`src/rtl/seg7_pkg.sv`:
```
// seg7_pkg: shared constants, segment encodings and conversion state type for the operand display.
package seg7_pkg;

    localparam int NUM_DIGITS = 4;
    localparam int BCD_W      = 12;
    localparam logic [9:0] MAG_MAX = 10'd999;

    localparam logic [6:0] SEG_0     = 7'b1000000;
    localparam logic [6:0] SEG_1     = 7'b1111001;
    localparam logic [6:0] SEG_2     = 7'b0100100;
    localparam logic [6:0] SEG_3     = 7'b0110000;
    localparam logic [6:0] SEG_4     = 7'b0011001;
    localparam logic [6:0] SEG_5     = 7'b0010010;
    localparam logic [6:0] SEG_6     = 7'b0000010;
    localparam logic [6:0] SEG_7     = 7'b1111000;
    localparam logic [6:0] SEG_8     = 7'b0000000;
    localparam logic [6:0] SEG_9     = 7'b0010000;
    localparam logic [6:0] SEG_MINUS = 7'b0111111;
    localparam logic [6:0] SEG_BLANK = 7'b1111111;

    typedef enum logic [1:0] {IDLE, LOAD, SHIFT, DONE} state_t;

    function automatic logic [6:0] seg_of(input logic [3:0] d);
        case (d)
            4'd0:    seg_of = SEG_0;
            4'd1:    seg_of = SEG_1;
            4'd2:    seg_of = SEG_2;
            4'd3:    seg_of = SEG_3;
            4'd4:    seg_of = SEG_4;
            4'd5:    seg_of = SEG_5;
            4'd6:    seg_of = SEG_6;
            4'd7:    seg_of = SEG_7;
            4'd8:    seg_of = SEG_8;
            4'd9:    seg_of = SEG_9;
            default: seg_of = SEG_BLANK;
        endcase
    endfunction

endpackage

```
`src/rtl/bin2bcd_seq.sv`:
```
// bin2bcd_seq: sequential double-dabble, 10-bit binary to 12-bit BCD in LOAD + 10 SHIFT + DONE cycles.
module bin2bcd_seq
    import seg7_pkg::*;
(
    input  logic             clk,
    input  logic             reset,
    input  logic             i_start,
    input  logic [9:0]       i_bin,
    output logic             o_busy,
    output logic             o_load,
    output logic             o_done,
    output logic [BCD_W-1:0] o_bcd
);

    state_t             r_state;
    logic [BCD_W+9:0]   r_sr;
    logic [3:0]         r_cnt;
    logic [BCD_W-1:0]   w_adj;

    always_comb begin
        w_adj = '0;
        for (int k = 0; k < BCD_W / 4; k++)
            w_adj[4*k +: 4] = r_sr[10+4*k +: 4] >= 4'd5 ? r_sr[10+4*k +: 4] + 4'd3 : r_sr[10+4*k +: 4];
    end

    always_ff @(posedge clk) begin
        if (reset) begin
            r_state <= IDLE;
            r_sr    <= '0;
            r_cnt   <= '0;
            o_busy  <= 1'b0;
            o_load  <= 1'b0;
            o_done  <= 1'b0;
        end else begin
            o_load <= 1'b0;
            o_done <= 1'b0;
            case (r_state)
                IDLE: if (i_start) begin
                    r_state <= LOAD;
                    o_busy  <= 1'b1;
                    o_load  <= 1'b1;
                end
                LOAD: begin
                    r_sr    <= {{BCD_W{1'b0}}, i_bin};
                    r_cnt   <= '0;
                    r_state <= SHIFT;
                end
                SHIFT: begin
                    r_sr  <= {w_adj, r_sr[9:0]} << 1;
                    r_cnt <= r_cnt + 4'd1;
                    if (r_cnt == 4'd9) begin
                        r_state <= DONE;
                        o_done  <= 1'b1;
                    end
                end
                default: begin
                    r_state <= IDLE;
                    o_busy  <= 1'b0;
                end
            endcase
        end
    end

    assign o_bcd = r_sr[BCD_W+9:10];

endmodule

```
`src/rtl/seg7_operand_display.sv`:
```
// seg7_operand_display: signed operand to sign-magnitude BCD, multiplexed onto a 4-digit common-anode display.
// Define SEG7_BLINK_EN to blink the digit selected by i_unit.
module seg7_operand_display
    import seg7_pkg::*;
#(
    parameter int VALUE_W     = 16,
    parameter int REFRESH_DIV = 100000,
    parameter int BLINK_DIV   = 25000000
) (
    input  logic                  clk,
    input  logic                  reset,
    input  logic [VALUE_W-1:0]    i_value,
    input  logic [1:0]            i_unit,
    input  logic                  i_operand_sel,
    output logic [NUM_DIGITS-1:0] o_an,
    output logic [6:0]            o_seg,
    output logic                  o_dp,
    output logic                  o_busy,
    output logic                  o_ovf
);

    localparam int SCAN_W = $clog2(REFRESH_DIV);

    logic [VALUE_W:0]   w_ext, w_abs;
    logic               w_ovf, w_busy, w_load, w_done, w_start, w_wrap, w_blank;
    logic [9:0]         w_mag;
    logic [BCD_W-1:0]   w_bcd;
    logic [3:0]         w_nib;
    logic [6:0]         w_seg;
    logic [VALUE_W-1:0] r_cap;
    logic               r_sign_n, r_ovf_n, r_sign, r_ovf;
    logic [BCD_W-1:0]   r_bcd;
    logic [SCAN_W-1:0]  r_scan;
    logic [1:0]         r_digit;

    // One extra bit so the magnitude of the most negative value is representable.
    assign w_ext   = {i_value[VALUE_W-1], i_value};
    assign w_abs   = w_ext[VALUE_W] ? -w_ext : w_ext;
    assign w_ovf   = w_abs > (VALUE_W+1)'(MAG_MAX);
    assign w_mag   = w_ovf ? MAG_MAX : w_abs[9:0];
    assign w_start = !w_busy && (i_value != r_cap);

    bin2bcd_seq u_bcd (
        .clk     (clk),
        .reset   (reset),
        .i_start (w_start),
        .i_bin   (w_mag),
        .o_busy  (w_busy),
        .o_load  (w_load),
        .o_done  (w_done),
        .o_bcd   (w_bcd)
    );

    always_ff @(posedge clk) begin
        if (reset) begin
            r_cap    <= '0;
            r_sign_n <= 1'b0;
            r_ovf_n  <= 1'b0;
            r_bcd    <= '0;
            r_sign   <= 1'b0;
            r_ovf    <= 1'b0;
        end else begin
            if (w_load) begin
                r_cap    <= i_value;
                r_sign_n <= i_value[VALUE_W-1];
                r_ovf_n  <= w_ovf;
            end
            if (w_done) begin
                r_bcd  <= w_bcd;
                r_sign <= r_sign_n;
                r_ovf  <= r_ovf_n;
            end
        end
    end

    assign w_wrap = r_scan == SCAN_W'(REFRESH_DIV - 1);
    assign w_nib  = r_digit == 2'd2 ? r_bcd[11:8] : r_digit == 2'd1 ? r_bcd[7:4] : r_bcd[3:0];
    assign w_seg  = r_digit == 2'd3 ? (r_sign ? SEG_MINUS : SEG_BLANK) : seg_of(w_nib);

    always_ff @(posedge clk) begin
        if (reset) begin
            r_scan  <= '0;
            r_digit <= '0;
            o_an    <= '1;
            o_seg   <= SEG_BLANK;
            o_dp    <= 1'b1;
        end else begin
            r_scan  <= w_wrap ? '0 : r_scan + SCAN_W'(1);
            r_digit <= r_digit + {1'b0, w_wrap};
            o_an    <= ~(NUM_DIGITS'(1) << r_digit);
            o_seg   <= w_blank ? SEG_BLANK : w_seg;
            o_dp    <= w_blank || !(r_digit == 2'd3 && i_operand_sel);
        end
    end

`ifdef SEG7_BLINK_EN
    localparam int BLINK_W = $clog2(BLINK_DIV);

    logic [BLINK_W-1:0] r_blink_cnt;
    logic               r_phase;
    logic [1:0]         r_unit;

    // i_unit is sampled on digit change so a new selection never cuts a digit slot short.
    always_ff @(posedge clk) begin
        if (reset) begin
            r_blink_cnt <= '0;
            r_phase     <= 1'b0;
            r_unit      <= '0;
        end else begin
            r_blink_cnt <= r_blink_cnt == BLINK_W'(BLINK_DIV - 1) ? '0 : r_blink_cnt + BLINK_W'(1);
            if (r_blink_cnt == BLINK_W'(BLINK_DIV - 1))
                r_phase <= !r_phase;
            if (w_wrap)
                r_unit <= i_unit;
        end
    end

    assign w_blank = r_phase && (r_digit == r_unit);
`else
    localparam int unused_blink_div = BLINK_DIV;
    logic w_unused;
    assign w_unused = ^i_unit;
    assign w_blank  = 1'b0;
`endif

    assign o_busy = w_busy;
    assign o_ovf  = r_ovf;

endmodule
```
`config.mk`:
```
export PLATFORM = asap7
export DESIGN_NAME = seg7_operand_display
export DESIGN_NICKNAME = d
export VERILOG_FILES = /design/src/rtl/seg7_pkg.sv /design/src/rtl/bin2bcd_seq.sv /design/src/rtl/seg7_operand_display.sv
export SDC_FILE = /design/constraint.sdc
export NUM_CORES = 1
export LEC_CHECK = 0
export ABC_CLOCK_PERIOD_IN_PS = 475
export BUFFER_PORTS_ARGS = -buffer_cell BUFx2_ASAP7_75t_R
export CORE_MARGIN = 1
export CORE_UTILIZATION = 61
export CORNER = TC
export CTS_CLUSTER_DIAMETER = 20
export DETAILED_ROUTE_END_ITERATION = 10
export PLACE_DENSITY = 0.93
export SYNTH_ARGS = -nofsm -noshare
export SYNTH_HDL_FRONTEND = slang
export SYNTH_SLANG_ARGS = --single-unit
```
`constraint.sdc`:
```
# times in ps, capacitances in fF
create_clock -name clk -period 475 [get_ports clk]
set_input_delay 71.25 -clock clk [delete_from_list [all_inputs] [get_ports clk]]
set_output_delay 71.25 -clock clk [all_outputs]
set_load 0.5 [all_outputs]
```
==> results of run 1 <==
==> routing by layer <==
layer / global-route usage / vias to the layer above / share of wire
M7: 0 / - / 0
M2: 0.196 / 2755 / 0.36
M6: 0 / 0 / 0
M3: 0.181 / 277 / 0.52
M1: - / 2049 / -
M4: 0.0194 / 24 / 0.089
M5: 0.0288 / 0 / 0.023
==> report_power, final <==
part,switching (uW),leakage [uW],internal (uW),total [uW]
sequential,14.1,0.0206,249,263
combinational,43.9,0.0474,48.1,92.0
clock,76.3,0.00360,108,184
total,134,0.0716,404,539
==> cell families (layout without fill, tap and decap cells) <==
kind of cell,Yosys count,in the layout,share of synthesized area
buffers and inverters,106,111,0.0904
AOI/OAI and AO/OA,154,154,0.226
and+or+nand+nor,207,207,0.254
xor gates and xnor gates,36,36,0.0756
DFF,93,93,0.354
==> worst max-delay path: cells and delay by family, from the launching register on <==
family	cells	cell delay [ps]
flops	1	70
simple gates	5	260
xor+xnor	1	14
==> cells in the final DEF, fill, tap and decap left out, drive strengths merged, types with 18 or more instances in the layout <==
cell,count
DFFHQN,93
XNOR2,30
AND2,28
NAND2,69
OA211,41
BUF,51
OR3,19
INV,60
OA21,19
NOR2,18
AO21,45
==> flip-flops by register name, indices dropped and copies added, names as in the netlist, 2 cells and up <==
signal	flops
u_bcd.r_sr	22
r_scan	17
r_cap	16
r_bcd	12
o_seg	7
o_an	4
u_bcd.r_cnt	4
r_digit	2
u_bcd.r_state	2
==> layout make-up <==
| cell class | count | area [um2] |
|---|---|---|
| fillers | 561 | 43.8 |
| inverters | 60 | 2.64 |
| multi-input cells | 397 | 42.5 |
| repair buffers | 37 | 2.77 |
| flip-flops and latches | 93 | 27.1 |
| well taps | 82 | 2.39 |
| clock buffers | 14 | 2.51 |
==> metrics by stage <==
| stage | hold WS, ps | cells |
|---|---|---|
| after floorplan | 57.7 | 596 |
| after global placement | 59.7 | 669 |
| after detailed placement | 62.2 | 669 |
| after CTS | 27.8 | 683 |
| after global routing | 28.0 | 683 |
| final | 30.0 | 683 |
==> final timing paths <==
| kind | from | end | slack [ps] |
|---|---|---|---|
| hold / removal | i_operand_sel | o_dp$_SDFF_PP1_ | 30 |
| setup / recovery | r_scan[0]$_SDFF_PP0_ | r_scan[16]$_SDFF_PP0_ | 118 |
| setup reg to reg | r_scan[0]$_SDFF_PP0_ | r_scan[16]$_SDFF_PP0_ | 118 |
| hold reg to reg | r_sign$_SDFFE_PP0P_ | o_seg[6]$_SDFF_PP1_ | 60 |
==> flow_metrics.py, run 1 <==
metrics = {
    "outcome": {
        "outcome": "finished, final reports clean",
    },
    "detailed_routing": {
        "vias": 5105,
        "drc": 0,
        "avgRoutedWirePerCell_um": 1.78,
        "ant_nets": 0,
        "wl_um": 1220,
        "drt_iter0_drc": 111,
        "drtPass1Iterations": 4,
        "avgViaCountPerCell": 7.47,
        "drt-m2-wl_um": 441,
        "m3_length_um": 638,
        "wl_m4_um": 108,
    },
    "worst_setup_path": {
        "cp_max_fo": 7,
        "reg2reg_depth": 6,
        "end_kind": "register",
        "crit_slowest_cell": "DFFHQNx1",
        "crit_path_start_kind": "register",
        "criticalPathCategory": "register to register",
        "worst_ep_required_time_ps": 528,
        "cp.arrival_ps": 410,
        "max_stage_delay_ps": 70,
        "crit_top_cell": "OR5x1",
        "crit_chain": "OR5x1, OR5x1, OR5x1, OR3x1, XNOR2x1, AND2x2",
    },
    "power": {
        "p_total_uw": 539,
        "ir_worst_vdd_mv": 5.12,
        "powerDensity_nw_per_um2": 6740,
        "power_leakage_uw": 0.0716,
    },
    "logic_synthesis": {
        "synth.most_common_cell": "DFFHQNx1",
        "ys_seq_area_frac": 0.354,
        "synth.ff_latch_count": 93,
        "yosysTopAreaCell": "DFFHQNx1",
        "synth_warnings": 1,
        "syn_nets": 617,
        "syn_area_um2": 76.6,
        "async_flop_share": 0,
        "ys_types": 42,
        "postSynthCellCount": 596,
        "synth_area_leaders": "DFFHQNx1 35%, NAND2x1 7.9%, OA211x2 6.2%, XNOR2x2 6.1%, AO21x1 5.1%",
        "yosysTopAreaCellShare": 0.354,
        "ys.flop_type": "DFFHQNx1",
        "synthTopCellsByCount": "93 x DFFHQNx1, 69 x NAND2x1, 59 x INVx1, 45 x AO21x1, 41 x OA211x2",
        "avgSynthCellArea_um2": 0.129,
    },
    "sta": {
        "fin_crit_ps": 357,
        "tns_ps": 0,
        "fmax_mhz": 2800,
        "setup_viol": 0,
        "min_period_over_period": 0.751,
        "hold_viol": 0,
        "rsz0062_at_grt": "false",
        "slew_violations": 0,
        "worstMarginPinSlew_ps": 238,
        "fin_worst_skew_ps": 4.93,
        "fin_ws_ps": 118,
        "slew_headroom": 0.255,
    },
    "finish": {
        "antennaDiodeCount": 0,
        "final_core_util": 0.646,
        "fin_area_um2": 80.0,
        "nets": 619,
        "area_delta_synth_final_pct": 4.42,
        "drive_above_1_share": 0.341,
    },
    "floorplan": {
        "ios": 35,
        "die_w_um": 13.2,
        "fp.coreArea_um2": 124,
        "fp-row-count": 41,
        "dieArea_um2": 174,
        "dieHeight_um": 13.2,
        "start_util": 0.619,
    },
    "min_path": {
        "hp-class": "primary input to register",
        "whs_path_depth": 3,
    },
    "clock_tree": {
        "h-tree-depth": 3,
        "cts_setup_buffers": 0,
        "cts.sinks": 93,
        "clock_path_buffers": 2,
        "numCtsBuffers": 9,
        "worstSkewPairLatency_ps": 66,
        "cts_tree": "built",
        "cts_hold_buf": 0,
        "cts_resized": 0,
        "cts.clk_slew.worst_paths_ps": 26,
        "cts.root.buffer_cell": "BUFx4",
    },
    "grt": {
        "grt_pass1_wl_um": 2060,
        "grt_usage": 0.0873,
        "grt_overflow": 0,
        "grt_max_degree": 51,
        "grt_pass1_vias": 4714,
    },
    "placed_design": {
        "place_ws_ps": 86.7,
        "hpwl_um": 870,
        "port_buffers": 32,
        "place_congestion": 0.538,
        "placed_area_um2": 77.5,
    },
    "flow_run": {
        "drv_cap": 0,
    },
}
Note: power is estimated with default switching activity, not from simulation.
==> run 2: changes to the inputs <==
Settings changed: ABC_AREA set to 1, ABC_CLOCK_PERIOD_IN_PS 475 to 290, CORE_UTILIZATION 61 to 55, PLACE_DENSITY 0.93 to 0.89.
Clock period 475 ps to 290 ps, I/O delays scaled along.
==> run 2 against run 1 <==
  * Hold slack got worse by 18 ps
  * Critical path depth grew 2
  * Register-to-register slack got worse by 110 ps
  * Largest power group unchanged
  * Wire length increased by 5.6%
  * Die area grew 6.9%
==> flow_metrics.py, run 2 <==
metrics = {
    "outcome": {
        "outcome": "finished, final reports clean",
    },
    "clock_tree": {
        "numCtsBuffers": 9,
        "worstSkewPairLatency_ps": 65,
        "cts.root.buffer_cell": "BUFx4",
        "cts_setup_buffers": 0,
        "cts.sinks": 93,
        "cts.clk_slew.worst_paths_ps": 25,
        "clock_path_buffers": 2,
        "h-tree-depth": 3,
        "cts_hold_buf": 0,
        "cts_tree": "built",
        "cts_resized": 0,
    },
    "grt": {
        "grt_pass1_wl_um": 2180,
        "grt_usage": 0.0897,
        "grt_max_degree": 31,
        "grt_pass1_vias": 5056,
        "grt_overflow": 0,
    },
    "floorplan": {
        "fp.coreArea_um2": 132,
        "ios": 35,
        "start_util": 0.567,
        "dieHeight_um": 13.7,
        "die_w_um": 13.7,
        "fp-row-count": 42,
        "dieArea_um2": 186,
    },
    "finish": {
        "fin_area_um2": 83.9,
        "fillCellCount": 627,
        "layout_commonest_cell": "INVx1",
        "final-seq-area_um2": 27.1,
        "antennaDiodeCount": 0,
        "mostFrequentLayoutCells": "109 x INVx1, 93 x DFFHQNx1, 78 x NAND2x1",
        "largestRegisters": "u_bcd.r_sr (22), r_scan (17), r_cap (16)",
        "regMostFlops": "u_bcd.r_sr",
        "final_core_util": 0.637,
        "nets": 703,
        "area_delta_synth_final_pct": 12.4,
        "multi_input_area_um2": 40.5,
        "drive_above_1_share": 0.291,
        "largest_reg_flops": 22,
    },
    "flow_run": {
        "drv_cap": 0,
    },
    "logic_synthesis": {
        "ys.flop_type": "DFFHQNx1",
        "syn_nets": 633,
        "synth_area_leaders": "DFFHQNx1 36%, NAND2x1 9.1%, INVx1 6.5%, OAI21x1 5.3%, AOI21x1 5.0%",
        "synth_comb_area_leader": "simple AND/OR/NAND/NOR gates",
        "async_flop_share": 0,
        "synth-xor-area-share": 0.0519,
        "ys_types": 33,
        "yosysTopAreaCellShare": 0.363,
        "synth_fa_ha_area_frac": 0,
        "synth.ff_latch_count": 93,
        "synthTopCellsByCount": "111 x INVx1, 93 x DFFHQNx1, 78 x NAND2x1, 40 x NOR2x1, 34 x OAI21x1",
        "yosysTopAreaCell": "DFFHQNx1",
        "synth_warnings": 1,
        "ys_seq_area_frac": 0.363,
        "syn_area_um2": 74.7,
        "synth-compound-area-share": 0.222,
        "synth.most_common_cell": "INVx1",
        "yosys.area_share.simple": 0.267,
        "avgSynthCellArea_um2": 0.122,
        "postSynthCellCount": 612,
    },
    "worst_setup_path": {
        "crit_slowest_cell": "DFFHQNx1",
        "cp_top_family": "simple AND/OR/NAND/NOR gates",
        "max_stage_delay_ps": 63,
        "worst_ep_required_time_ps": 343,
        "end_kind": "register",
        "criticalPathCategory": "register to register",
        "cp_max_fo": 10,
        "path_buf_inv": 1,
        "crit_path_start_kind": "register",
        "crit_chain": "NOR2x1, AND3x1, NAND2x1, NOR2x1, NAND2x1, AND2x2, BUFx3, AND3x1",
        "cp.arrival_ps": 335,
        "r2r_setup_slack_ps": 8,
    },
    "sta": {
        "min_period_over_period": 0.971,
        "rsz0062_at_grt": "false",
        "tns_ps": 0,
        "hold_viol": 0,
        "fin_crit_ps": 282,
        "slew_headroom": 0.616,
        "fmax_mhz": 3550,
        "fin_ws_ps": 8.33,
        "slew_violations": 0,
        "setup_viol": 0,
        "fin_worst_skew_ps": 4.05,
        "worstMarginPinSlew_ps": 123,
    },
    "power": {
        "power_leakage_uw": 0.0733,
        "p_total_uw": 923,
        "ir_worst_vdd_mv": 4.55,
        "powerDensity_nw_per_um2": 11000,
    },
    "detailed_routing": {
        "drc": 0,
        "drt_iter0_drc": 120,
        "drtPass1Iterations": 4,
        "avgRoutedWirePerCell_um": 1.67,
        "wl_um": 1290,
        "ant_nets": 0,
        "vias": 5160,
        "avgViaCountPerCell": 6.71,
    },
    "placed_design": {
        "place_congestion": 0.562,
        "placed_area_um2": 82.2,
        "hpwl_um": 1020,
        "place_ws_ps": -18.8,
        "port_buffers": 32,
    },
    "min_path": {
        "hp-class": "primary input to register",
    },
}
[run 2: path summary, 6_finish.rpt]
path	start	end	depth (start not counted)
setup reg to reg	r_scan[1]$_SDFF_PP0_	r_scan[9]$_SDFF_PP0_	8
setup / recovery	r_scan[1]$_SDFF_PP0_	r_scan[9]$_SDFF_PP0_	8
hold reg to reg	u_bcd.o_busy$_SDFFE_PP0P_	u_bcd.o_busy$_SDFFE_PP0P_	1
hold / removal	i_operand_sel	o_dp$_SDFF_PP1_	3
[run 2: metrics by stage]
stage	cells	hold slack (ps)
after CTS	768	9.70
after detailed placement	754	52.0
after global placement	754	51.4
after global routing	769	8.33
final	769	12.1
after floorplan	612	50.4
[run 2: layout make-up]
type | count | area share
flip-flops and latches | 93 | 0.323
inverters | 114 | 0.0605
clock buffers | 14 | 0.0200
well taps | 84 | 0.0292
repair buffers | 85 | 0.0851
multi-input cells | 379 | 0.482
[run 2: worst min-delay path, delay by kind of cell]
family / cells / cell delay [ps]
simple gates: 1 / 28
buf+inv: 2 / 19
[run 2: cell families after synthesis]
| kind of cell | Yosys count |
|---|---|
| flip-flops | 93 |
| buffers and inverters | 140 |
| AND/OR/NAND/NOR | 208 |
| XOR/XNOR | 24 |
| AO/OA/AOI/OAI | 147 |
[run 2: power breakdown]
group	switching, uW	internal (uW)	leakage [uW]	total, uW
Clock	116	106	0.00213	222
Sequential	24.3	431	0.0206	455
Combinational	132	114	0.0506	246
[run 2: layer usage]
metal | global-route usage | wire length (um)
M2 | 0.192 | 454
M3 | 0.190 | 665
M4 | 0.0254 | 129
M5 | 0.0274 | 36
M6 | 0 | 0
M7 | 0 | 0
==> run 3: changes to the inputs <==
Settings changed: PLACE_DENSITY 0.89 to 0.78.
==> run 3 against run 2 <==
  * Final cell count grew 1.2%
  * First-iteration DRC count fell by 36%
  * Critical endpoint is now r_scan[13]$_SDFF_PP0_
  * Global-route usage shrank 0.064 points
==> flow_metrics.py, run 3 (synthesized netlist as in run 2, its figures left out) <==
metrics = {
    "grt": {
        "grt_overflow": 0,
        "grt_util_m3": 0.175,
        "grt_pass1_vias": 4882,
        "grt_usage": 0.0891,
        "m4_usage": 0.0249,
        "grt_max_degree": 29,
        "grt_use_m2": 0.209,
        "busiest_layer": "M2",
        "grt_pass1_wl_um": 2120,
    },
    "worst_setup_path": {
        "r2r_end": "r_scan[13]$_SDFF_PP0_",
        "critPathLaunch": "r_scan[1]$_SDFF_PP0_",
        "cp_top_family": "simple AND/OR/NAND/NOR gates",
        "end_kind": "register",
        "cp.depth": 8,
        "cp.arrival_ps": 343,
        "worst_ep_required_time_ps": 354,
        "max_stage_delay_ps": 63,
        "crit_chain": "NOR2x1, AND3x1, AND4x1, NAND3x2, NOR3x1, INVx1, AND2x2, AND2x2",
        "crit_top_cell": "AND2x2",
        "path_buf_inv": 1,
        "crit_slowest_cell": "DFFHQNx1",
        "criticalPathCategory": "register to register",
        "worstSetupEndpoint": "r_scan[13]$_SDFF_PP0_",
        "crit_path_start_kind": "register",
        "crit-reg2reg-launch": "r_scan[1]$_SDFF_PP0_",
        "r2r_setup_slack_ps": 12,
        "cp_max_fo": 6,
        "reg2reg_depth": 8,
    },
    "sta": {
        "slew_headroom": 0.602,
        "slew_violations": 0,
        "hold_viol": 0,
        "rsz0062_at_grt": "false",
        "worstMarginPinSlew_ps": 127,
        "fin_worst_skew_ps": 4.32,
        "setup_viol": 0,
        "fin_crit_ps": 278,
        "min_period_over_period": 0.960,
        "fmax_mhz": 3590,
        "hold_ws_ps": 7.91,
    },
    "clock_tree": {
        "cts.root.buffer_cell": "BUFx4",
        "cts.clk_slew.worst_paths_ps": 29,
        "h-tree-depth": 3,
        "cts.sinks": 93,
        "clock_path_buffers": 2,
        "worstSkewPairLatency_ps": 67,
        "numCtsBuffers": 9,
        "cts_tree": "built",
    },
    "finish": {
        "stdcell_count": 778,
        "antennaDiodeCount": 0,
        "fillCellCount": 661,
        "regMostFlops": "u_bcd.r_sr",
        "largest_reg_flops": 22,
        "area_delta_synth_final_pct": 14.5,
        "drive_above_1_share": 0.304,
        "mostFrequentLayoutCells": "108 x INVx1, 93 x DFFHQNx1, 78 x NAND2x1",
        "nets": 710,
        "layout_commonest_cell": "INVx1",
        "largestRegisters": "u_bcd.r_sr (22), r_scan (17), r_cap (16)",
    },
    "detailed_routing": {
        "drtPass1Iterations": 4,
        "ant_nets": 0,
        "wl_um": 1270,
        "avgViaCountPerCell": 6.58,
        "drt_iter0_drc": 77,
        "drc": 0,
        "vias": 5120,
        "avgRoutedWirePerCell_um": 1.63,
    },
    "placed_design": {
        "hpwl_um": 980,
        "port_buffers": 32,
        "place_congestion": 0.546,
        "dpl.cell_count": 758,
    },
    "floorplan": {
        "dieHeight_um": 13.7,
        "ios": 35,
        "fp-row-count": 42,
        "die_w_um": 13.7,
        "start_util": 0.567,
        "dieArea_um2": 186,
        "fp.coreArea_um2": 132,
    },
    "power": {
        "ir_worst_vdd_mv": 4.96,
        "power_leakage_uw": 0.0755,
        "powerDensity_nw_per_um2": 11200,
        "p_total_uw": 959,
    },
    "min_path": {
        "hp-class": "primary input to register",
    },
    "outcome": {
        "outcome": "finished, final reports clean",
    },
    "flow_run": {
        "drv_cap": 0,
    },
}
-- run 3: worst min-delay path by stage --
stage                                endpoint                       from  depth (start not counted)  slack [ps]
global route                  o_dp$_SDFF_PP1_              i_operand_sel                          3           3
floorplan           u_bcd.o_busy$_SDFFE_PP0P_  u_bcd.o_busy$_SDFFE_PP0P_                          1          50
CTS                           o_dp$_SDFF_PP1_              i_operand_sel                          3           6
detailed placement  u_bcd.o_busy$_SDFFE_PP0P_  u_bcd.o_busy$_SDFFE_PP0P_                          1          54
finish                        o_dp$_SDFF_PP1_              i_operand_sel                          3           8
global placement    u_bcd.o_busy$_SDFFE_PP0P_  u_bcd.o_busy$_SDFFE_PP0P_                          1          51
-- run 3: timing repair --
item	CTS	global route
setup endpoints to repair	0	9
hold buffers	0	0
gates resized for setup	0	5
setup buffers	0	4
-- run 3: layout make-up --
cell class                      instances  area, um2  area share
Inverter                              114       5.09      0.0595
Clock inverter                          2      0.437     0.00512
Sequential cell                        93       27.1       0.317
Tap cell                               84       2.45      0.0286
Clock buffer                           14       1.82      0.0213
Multi-Input combinational cell        379       40.7       0.476
Timing Repair Buffer                   92       7.87      0.0921
-- run 3: power by group --
part | leakage (uW) | switching [uW] | internal, uW
Combinational | 0.0523 | 133 | 117
Clock | 0.00267 | 133 | 123
Sequential | 0.0206 | 24.0 | 430
-- run 3: per-stage QoR --
stage / TNS, ps / util / cell area (um2) / setup slack, ps
after detailed placement: -176 / 0.627 / 82.6 / -18.9
after global routing: 0 / 0.649 / 85.5 / 0.246
after global placement: -103 / 0.627 / 82.6 / -12.4
final: 0 / 0.649 / 85.5 / 11.6
after floorplan: 0 / - / 74.8 / 4.67
after CTS: 0 / 0.644 / 84.8 / 0.607
-- run 3: worst min-delay path, cell delays in order --
cell and delay, ps:
BUFx2 13, INVx1 6, OR3x1 28
-- run 3: metal layers --
layer | wire, um | vias up
M1 | - | 2124
M2 | 502 | 2738
M5 | 31 | 0
M7 | 0 | -
M3 | 613 | 230
M4 | 118 | 28
M6 | 0 | 0
